### src/rtl/usb_cmd_rx_if.sv
// FX2 slave-FIFO read-side bus between the command receiver and the FX2 pins.
// The master modport is the receiver; the slave modport is the FIFO side.
interface usb_cmd_rx_if;
    logic        i_flag_ne;
    logic [15:0] i_data;
    logic        i_tx_busy;
    logic        o_rx_busy;
    logic [1:0]  o_addr;
    logic        o_sloe;
    logic        o_slrd;

    modport master (
        input  i_flag_ne, i_data, i_tx_busy,
        output o_rx_busy, o_addr, o_sloe, o_slrd
    );

    modport slave (
        output i_flag_ne, i_data, i_tx_busy,
        input  o_rx_busy, o_addr, o_sloe, o_slrd
    );
endinterface

### src/rtl/usb_cmd_rx.sv
// Reads 5-word command frames from the FX2 OUT FIFO, checks the XOR checksum
// and publishes the command; rejected or stalled frames pulse o_err.
module usb_cmd_rx #(
    parameter logic [15:0] SYNC_WORD = 16'hA55A,
    parameter logic [1:0]  EP_ADDR   = 2'b00,
    parameter int unsigned TIMEOUT   = 1024
) (
    input  logic              i_clk_usb,
    input  logic              i_rst,
    usb_cmd_rx_if.master      fx2,
    output logic [7:0]        o_cmd,
    output logic [31:0]       o_cmd_param,
    output logic              o_cmd_come,
    output logic              o_err,
    output logic [7:0]        o_err_cnt
);
    localparam int unsigned TW    = (TIMEOUT > 1) ? $clog2(TIMEOUT) : 1;
    localparam logic [TW-1:0] TLAST = TW'(TIMEOUT - 1);

    typedef enum logic [1:0] {IDLE, SEL, RD, PROC} state_t;

    state_t        state, state_nx;
    logic [15:0]   word;
    logic [2:0]    idx;
    logic [15:0]   csum;
    logic [7:0]    cmd_buf;
    logic [31:0]   param_buf;
    logic [TW-1:0] tcnt;

    logic bus_ok, is_proc, timeout_hit, frame_ok, frame_bad, err_set;

    assign bus_ok      = fx2.i_flag_ne && !fx2.i_tx_busy;
    assign is_proc     = (state == PROC);
    assign timeout_hit = (state == IDLE) && (idx != 3'd0) && (tcnt == TLAST);
    assign frame_ok    = is_proc && (idx == 3'd4) && (word == csum);
    assign frame_bad   = is_proc && (idx == 3'd4) && (word != csum);
    assign err_set     = frame_bad || timeout_hit;

    always_ff @(posedge i_clk_usb) begin
        if (i_rst) state <= IDLE;
        else       state <= state_nx;
    end

    // Bus is only released at PROC, so a late i_tx_busy never cuts an access short
    always_comb begin
        state_nx = state;
        case (state)
            IDLE:    if (bus_ok) state_nx = SEL;
            SEL:     state_nx = RD;
            RD:      state_nx = PROC;
            PROC:    state_nx = bus_ok ? SEL : IDLE;
            default: state_nx = IDLE;
        endcase
    end

    // Strobes are registered from the next state so they line up with the state register
    always_ff @(posedge i_clk_usb) begin
        if (i_rst) begin
            fx2.o_rx_busy <= 1'b0;
            fx2.o_addr    <= EP_ADDR;
            fx2.o_sloe    <= 1'b1;
            fx2.o_slrd    <= 1'b1;
            word          <= 16'h0;
            idx           <= 3'd0;
            csum          <= 16'h0;
            cmd_buf       <= 8'h0;
            param_buf     <= 32'h0;
            tcnt          <= '0;
            o_cmd         <= 8'h0;
            o_cmd_param   <= 32'h0;
            o_cmd_come    <= 1'b0;
            o_err         <= 1'b0;
            o_err_cnt     <= 8'h0;
        end else begin
            fx2.o_rx_busy <= (state_nx != IDLE);
            fx2.o_addr    <= EP_ADDR;
            fx2.o_sloe    <= (state_nx == IDLE);
            fx2.o_slrd    <= (state_nx != RD);
            o_cmd_come    <= frame_ok;
            o_err         <= err_set;

            if (state == RD) word <= fx2.i_data;

            if (err_set && (o_err_cnt != 8'hFF)) o_err_cnt <= o_err_cnt + 8'd1;

            if (frame_ok) begin
                o_cmd       <= cmd_buf;
                o_cmd_param <= param_buf;
            end

            if (is_proc || timeout_hit)              tcnt <= '0;
            else if (state == IDLE && idx != 3'd0)   tcnt <= tcnt + TW'(1);

            // Index survives bus release; only a stall or a complete frame rewinds it
            if (timeout_hit) begin
                idx <= 3'd0;
            end else if (is_proc) begin
                case (idx)
                    3'd0: if (word == SYNC_WORD) begin
                        csum <= word;
                        idx  <= 3'd1;
                    end
                    3'd1: begin
                        csum    <= csum ^ word;
                        cmd_buf <= word[7:0];
                        idx     <= 3'd2;
                    end
                    3'd2: begin
                        csum             <= csum ^ word;
                        param_buf[31:16] <= word;
                        idx              <= 3'd3;
                    end
                    3'd3: begin
                        csum            <= csum ^ word;
                        param_buf[15:0] <= word;
                        idx             <= 3'd4;
                    end
                    default: idx <= 3'd0;
                endcase
            end
        end
    end
endmodule

### src/flat_wrapper.sv
// flat-port wrapper written by rule: the top's interface ports become plain ports
module usb_cmd_rx_flat 
#(
    parameter logic [15:0] SYNC_WORD = 16'hA55A,
    parameter logic [1:0]  EP_ADDR   = 2'b00,
    parameter int unsigned TIMEOUT   = 1024
)
  (i_clk_usb, i_rst, o_cmd, o_cmd_param, o_cmd_come, o_err, o_err_cnt, fx2_i_flag_ne, fx2_i_data, fx2_i_tx_busy, fx2_o_rx_busy, fx2_o_addr, fx2_o_sloe, fx2_o_slrd);
  usb_cmd_rx_if fx2_i ();
  input  logic i_clk_usb;
  input  logic i_rst;
  output logic [7:0] o_cmd;
  output logic [31:0] o_cmd_param;
  output logic o_cmd_come;
  output logic o_err;
  output logic [7:0] o_err_cnt;
  input wire logic [$bits(fx2_i.i_flag_ne)-1:0] fx2_i_flag_ne;
  input wire logic [$bits(fx2_i.i_data)-1:0] fx2_i_data;
  input wire logic [$bits(fx2_i.i_tx_busy)-1:0] fx2_i_tx_busy;
  output wire logic [$bits(fx2_i.o_rx_busy)-1:0] fx2_o_rx_busy;
  output wire logic [$bits(fx2_i.o_addr)-1:0] fx2_o_addr;
  output wire logic [$bits(fx2_i.o_sloe)-1:0] fx2_o_sloe;
  output wire logic [$bits(fx2_i.o_slrd)-1:0] fx2_o_slrd;
  assign fx2_i.i_flag_ne = fx2_i_flag_ne;
  assign fx2_i.i_data = fx2_i_data;
  assign fx2_i.i_tx_busy = fx2_i_tx_busy;
  assign fx2_o_rx_busy = fx2_i.o_rx_busy;
  assign fx2_o_addr = fx2_i.o_addr;
  assign fx2_o_sloe = fx2_i.o_sloe;
  assign fx2_o_slrd = fx2_i.o_slrd;
  usb_cmd_rx #(.SYNC_WORD(SYNC_WORD), .EP_ADDR(EP_ADDR), .TIMEOUT(TIMEOUT)) u_core (.i_clk_usb(i_clk_usb), .i_rst(i_rst), .fx2(fx2_i), .o_cmd(o_cmd), .o_cmd_param(o_cmd_param), .o_cmd_come(o_cmd_come), .o_err(o_err), .o_err_cnt(o_err_cnt));
endmodule
### config.mk
export PLATFORM = asap7
export DESIGN_NAME = usb_cmd_rx_flat
export DESIGN_NICKNAME = d
export VERILOG_FILES = /design/src/rtl/usb_cmd_rx_if.sv /design/src/rtl/usb_cmd_rx.sv /design/src/flat_wrapper.sv
export SDC_FILE = /design/constraint.sdc
export NUM_CORES = 1
export LEC_CHECK = 0
export BUFFER_PORTS_ARGS = -buffer_cell BUFx2_ASAP7_75t_R
export CAP_MARGIN = 15
export CORE_ASPECT_RATIO = 0.75
export CORE_UTILIZATION = 54
export CORNER = TC
export DETAILED_ROUTE_END_ITERATION = 8
export PLACE_DENSITY = 0.82
export SKIP_CTS_REPAIR_TIMING = 1
export SYNTH_ARGS = -nofsm -noshare
export SYNTH_HDL_FRONTEND = slang
export SYNTH_SLANG_ARGS = --single-unit
### constraint.sdc
# times in ps, capacitances in fF
create_clock -name i_clk_usb -period 980 [get_ports i_clk_usb]
set_input_delay 49 -clock i_clk_usb [delete_from_list [all_inputs] [get_ports i_clk_usb]]
set_output_delay 49 -clock i_clk_usb [all_outputs]
set_load 5 [all_outputs]
==> results of run 1 <==
sequential cells by signal (all words and copies together) (netlist names):
signal,cells
u_core.param_buf,32
u_core.o_err_cnt,8
u_core.cmd_buf,8
u_core.fx2.o_sloe,1
u_core.o_err,1
u_core.o_cmd_param,32
u_core.word,16
u_core.idx,3
u_core.state,2
u_core.tcnt,10
u_core.fx2.o_rx_busy,1
u_core.o_cmd,8
u_core.fx2.o_slrd,1
u_core.csum,16
u_core.o_cmd_come,1
worst paths after layout:
check                            from             endpoint
setup / recovery        u_core.idx[0]      u_core.csum[12]
hold / removal                  i_rst  u_core.o_err_cnt[7]
setup reg to reg        u_core.idx[0]      u_core.csum[12]
hold reg to reg   u_core.o_err_cnt[7]  u_core.o_err_cnt[7]
logic make-up (layout without fill, tap and decap cells):
logic type / Yosys count / in the layout
flops: 140 / 140
xor+xnor: 19 / 19
simple gates: 207 / 207
fa+ha+maj: 1 / 1
other cells: 1 / 2
buf+inv: 173 / 243
compound gates: 198 / 198
cell usage after synthesis:
cell / instances
NAND2x1: 54
AOI221x1: 1
AND5x1: 3
OR3x2: 1
AND3x1: 17
AOI21x1: 17
OR5x2: 1
OR5x1: 3
XNOR2x2: 1
AND2x2: 25
AO32x1: 18
AOI211x1: 1
OR2x2: 44
XOR2x2: 17
INVx1: 120
XOR2x1: 1
NOR2x1: 29
BUFx3: 5
OA21x2: 35
BUFx2: 44
OA211x2: 98
DFFHQNx1: 140
AO21x1: 20
MAJx2: 1
BUFx6f: 4
OR3x1: 17
OAI21x1: 5
TIELOx1: 1
AO221x1: 2
OR4x1: 7
AND4x1: 6
OAI22x1: 1
power by group through the flow:
stage | combinational, mW | clock [mW] | sequential, mW
final | 0.0302 | 0.196 | 0.177
after global routing | 0.0315 | 0.202 | 0.177
after floorplan | 0.0273 | 0 | 0.181
after detailed placement | 0.0287 | 0 | 0.182
after global placement | 0.0282 | 0 | 0.182
after CTS | 0.0289 | 0.196 | 0.177
area by class of cell:
cell class | count | area, sq um | share of cell area (%)
multi-input combinational | 425 | 43.96 | 41.59
sequential | 140 | 40.82 | 38.62
timing repair buffer | 91 | 6.648 | 6.290
clock buffer | 25 | 5.584 | 5.283
inverter | 120 | 5.263 | 4.979
tap | 84 | 2.449 | 2.317
clock inverter | 7 | 0.8894 | 0.8414
tie | 2 | 0.08748 | 0.08276
through the flow:
step	std cells	power, mW	setup WS [ps]	hold WS, ps
CTS	876	0.4023	535.3	-4.592
floorplan	740	0.2084	642.1	55.25
detailed placement	844	0.2111	533.8	59.61
global placement	844	0.2105	548.2	57.65
finish	894	0.4026	525.8	2.729
global route	894	0.4099	512.4	0.3551
per-layer routing:
layer,global-route usage [%],up-vias,wire length [microns]
M1,-,2591,-
M2,21.38,3358,703
M3,17.33,407,796
M4,2.596,55,173
M5,2.789,0,40
M6,0,0,0
M7,0,-,0
worst reg2reg max path: cells and delay by family, from the launching register on:
kind	cells	stage delay (ps)
AOI/OAI and AO/OA	3	237
and+or+nand+nor	1	98
DFF	1	75
buffers and inverters	1	31
==> impl_metrics.ini, run 1 <==
[sta]
setup_viol = 0
min_period_ps = 454.2
clock_skew_ps = 5.581
finalSetupTns_ps = 0
hold_viol = 0
max_freq_mhz = 2202
relSlewSlack_pct = 12.31
maxSlewViolCount = 0
rsz0062_at_grt = false
finalCritPeriodShare_pct = 46.35
worstMarginPinSlew_ps = 280.6

[critical_path]
r2r_slack_ps = 526
r2r_cells = 5
critPathLaunchType = flop
cp_top_family = compound AO/OA/AOI/OAI gates
end_kind = flop
crit_buf_inv = 1
critical_path.max_stage_delay_ps = 150
cp_num_cells = 5
crit_fanout = 33
worstPathArrival_ps = 524
path_cells = INVx1, OR3x1, AO21x1, AO32x1, OA21x2
worstSetupPathType = reg2reg
worstPathRequired_ps = 1049
slowest_stage = AO21x1

[power]
comb_power_share_pct = 7.5
leakage_nw = 109.6
power_density_nw_per_um2 = 3809
power.share.sequential_pct = 43.9
internal-power_uw = 311.6
p_clk_share_pct = 48.6
peakVddDrop_mv = 1.498
swShare_pct = 22.59
power_switching_uw = 90.94

[yosys]
ys.warnings.count = 1
synth_top_cell_area_share_pct = 43.29
synth_comb_area_leader = compound AO/OA/AOI/OAI gates
synth_xor_area_share_pct = 3.247
synthTopCellsByArea = DFFHQNx1, OA211x2, INVx1
synthAdderAreaFrac_pct = 0.1391
syn_avg_cell_area_sq_um = 0.1276
syn_area_sq_um = 94.30
syn_inst = 739
ys_seq_area_share_pct = 43.29
synth_cell_types = 32
yosysTopAreaCell = DFFHQNx1
yosys.area_share.simple_pct = 19.65
synth-compound-area-share_pct = 23.58
yosys_register_bits = 140

[floorplanning]
initial_core_util_pct = 54.61
fp.dieH_microns = 13.44
core_area_sq_um = 172.7
fp.dieW_microns = 17.26
io_pins = 75
dieArea_sq_um = 232.0
core.rowCount = 42

[final_layout]
area_growth_pct = 12.09
fillerInstances = 811
fin_util_pct = 61.21
n_antenna_cell = 0
final_area_sq_um = 105.7
final_common_cell = DFFHQNx1
finalNetCount = 817
drive_gt1_share_pct = 42.84
final_cell_mix = DFFHQNx1, INVx1, OA211x2

[clocking]
insertion_delay_ps = 84
clockBufferDepth = 2
cts_num_sinks = 140
root_buffer = BUFx4
tritoncts = built
htreeDepth = 4
cts_buffers = 17
clk_transition_reported_paths_ps = 16

[drt]
firstDrtPassIters = 4
wl_per_cell_microns = 1.916
detail-route-antenna-nets = 0
via_per_inst = 7.171
wl_mm = 1.713
drc = 0
drt_iter0_drc = 203
vias = 6411

[grt]
grt_pass1_wl_mm = 2.736
grt.total_usage_pct = 9.017
grt_max_degree = 81
grt.overflow.total = 0
grt_pass1_vias = 5856

[placement]
dp_hpwl_mm = 1.205
gp_congestion = 0.5543
port_buffers = 72
dpl-instance-area_sq_um = 97.92

[worst_hold_path]
hold_path.class = in2reg
min_path_cells = 2

[flow_run]
drv_cap = 0

[status]
status = finished clean
Note: power is estimated with default switching activity, not from simulation.
==> run 2, diff against run 1 <==
--- a/config.mk
+++ b/config.mk
@@ -11,7 +11,7 @@
 export CORE_UTILIZATION = 54
 export CORNER = TC
 export DETAILED_ROUTE_END_ITERATION = 8
-export PLACE_DENSITY = 0.82
+export PLACE_DENSITY = 0.85
 export SKIP_CTS_REPAIR_TIMING = 1
 export SYNTH_ARGS = -nofsm -noshare
 export SYNTH_HDL_FRONTEND = slang
==> constraint.sdc (replaced) <==
# times in ps, capacitances in fF
create_clock -name i_clk_usb -period 410 [get_ports i_clk_usb]
set_input_delay 20.5 -clock i_clk_usb [delete_from_list [all_inputs] [get_ports i_clk_usb]]
set_output_delay 20.5 -clock i_clk_usb [all_outputs]
set_load 5 [all_outputs]
==> run 2 against run 1 <==
  * Die area stayed put
  * Cell area is 2.5% higher
  * Clock skew is 0.30 ps higher
  * Sequential share of layout area is 0.95 points lower
  * Hold slack better by 2.2 ps
  * Combinational power grew to 2.9 times the previous value
  * First-iteration DRC count is 5.9% lower
  * Wire length is 4.4% higher
  * Sequential power is 140% higher
  * Count of clock-buffer cells in the layout is 1 lower
  * Critical path type unchanged
==> impl_metrics.ini, run 2 (same netlist as run 1, synthesis figures left out) <==
[grt]
grt_pass1_vias = 5817
grt.total_usage_pct = 9.302
grt_max_degree = 53
grt.overflow.total = 0
grt_pass1_wl_mm = 2.811

[clocking]
htreeDepth = 4
tritoncts = built
root_buffer = BUFx4
cts_buffers = 17
cts_num_sinks = 140
clk_transition_reported_paths_ps = 15
clockBufferDepth = 2
insertion_delay_ps = 85

[critical_path]
end_kind = flop
worstPathRequired_ps = 479
crit_fanout = 38
worstSetupPathType = reg2reg
critPathLaunchType = flop
worstPathArrival_ps = 440

[final_layout]
finalNetCount = 866
area_growth_pct = 14.92
n_antenna_cell = 0
instances_no_fill = 942
fin_util_pct = 62.76
top_regs = u_core.o_cmd_param (32), u_core.param_buf (32)
final_common_cell = DFFHQNx1
drive_gt1_share_pct = 46.04
final_cell_mix = DFFHQNx1, BUFx2, INVx1

[drt]
drc = 0
detail-route-antenna-nets = 0
wl_per_cell_microns = 1.899
via_per_inst = 7.160
drt_iter0_drc = 191
wl_mm = 1.789
vias = 6745
firstDrtPassIters = 4

[placement]
dp_slack_ps = 44.55
dp_hpwl_mm = 1.197
gp_congestion = 0.5651
dp.cells = 858
port_buffers = 72

[sta]
clock_skew_ps = 5.879
rsz0062_at_grt = false
setup_viol = 0
min_period_ps = 371.1
worstMarginPinSlew_ps = 146.4
maxSlewViolCount = 0
finalSetupTns_ps = 0
hold_viol = 0
max_freq_mhz = 2694
relSlewSlack_pct = 54.25
layout_setup_ws_ps = 38.87
finalCritPeriodShare_pct = 90.52

[power]
total_power_uw = 902.0
power_density_nw_per_um2 = 8323
leakage_nw = 113.8
peakVddDrop_mv = 4.401

[status]
status = finished clean

[floorplanning]
core.rowCount = 42
core_area_sq_um = 172.7
initial_core_util_pct = 54.61
fp.dieH_microns = 13.44
io_pins = 75
dieArea_sq_um = 232.0
fp.dieW_microns = 17.26

[flow_run]
drv_cap = 0

[worst_hold_path]
hold_path.class = in2reg
## run 2: changes by cell type in the layout (fill, tap and decap cells not counted), sizes merged
cell     before  now
CKINVDC       1    0
INV         126  127
BUF         116  164
## run 2: final timing paths
path / startpoint / endpoint / slack (ps) / cells after the start
setup / recovery: u_core.csum[12] / u_core.o_cmd_param[26] / 39 / 7
hold / removal: fx2_i_data[15] / u_core.word[15] / 5 / 4
setup reg to reg: u_core.csum[12] / u_core.o_cmd_param[26] / 39 / 7
hold reg to reg: u_core.o_err_cnt[7] / u_core.o_err_cnt[7] / 60 / 1
## run 2: layer usage
layer	share of wire, %	global-route usage (%)	up-vias	wire length, microns
M7	0	0	-	0
M6	0	0	0	0
M5	1.8	2.149	0	32
M4	12	3.719	50	209
M3	45	16.42	414	810
M2	41	23.46	3594	737
M1	-	-	2687	-
## run 2: cell type report
class	instances	area (sq um)
Timing Repair Buffer	140	10.66
Sequential cell	140	40.82
Inverter	120	5.263
Clock inverter	7	0.6269
Clock buffer	24	4.505
Tie cell	2	0.08748
Multi-Input combinational cell	425	43.96
Fill cell	820	64.31
Tap cell	84	2.449
## run 2: stage by stage
stage               area [sq um]  hold WS, ps
floorplan                  94.35        37.22
global placement           99.38        56.17
detailed placement         99.38        56.42
CTS                        104.5       -34.18
global route               108.4       0.7153
finish                     108.4        4.883
## run 2: where the power goes
group	internal (mW)	leakage, nW	switching [mW]
clock network	0.231	7.34	0.163
registers	0.416	30.7	0.00566
logic	0.0423	75.8	0.0438
total	0.690	114	0.212
## run 2: critical path: stages, from the launching register on
cell      delay, ps
DFFHQNx1         69
XOR2x1           32
OR4x1            39
OR5x1            44
BUFx3            27
NOR2x1           13
AND2x2           63
OA211x2          49
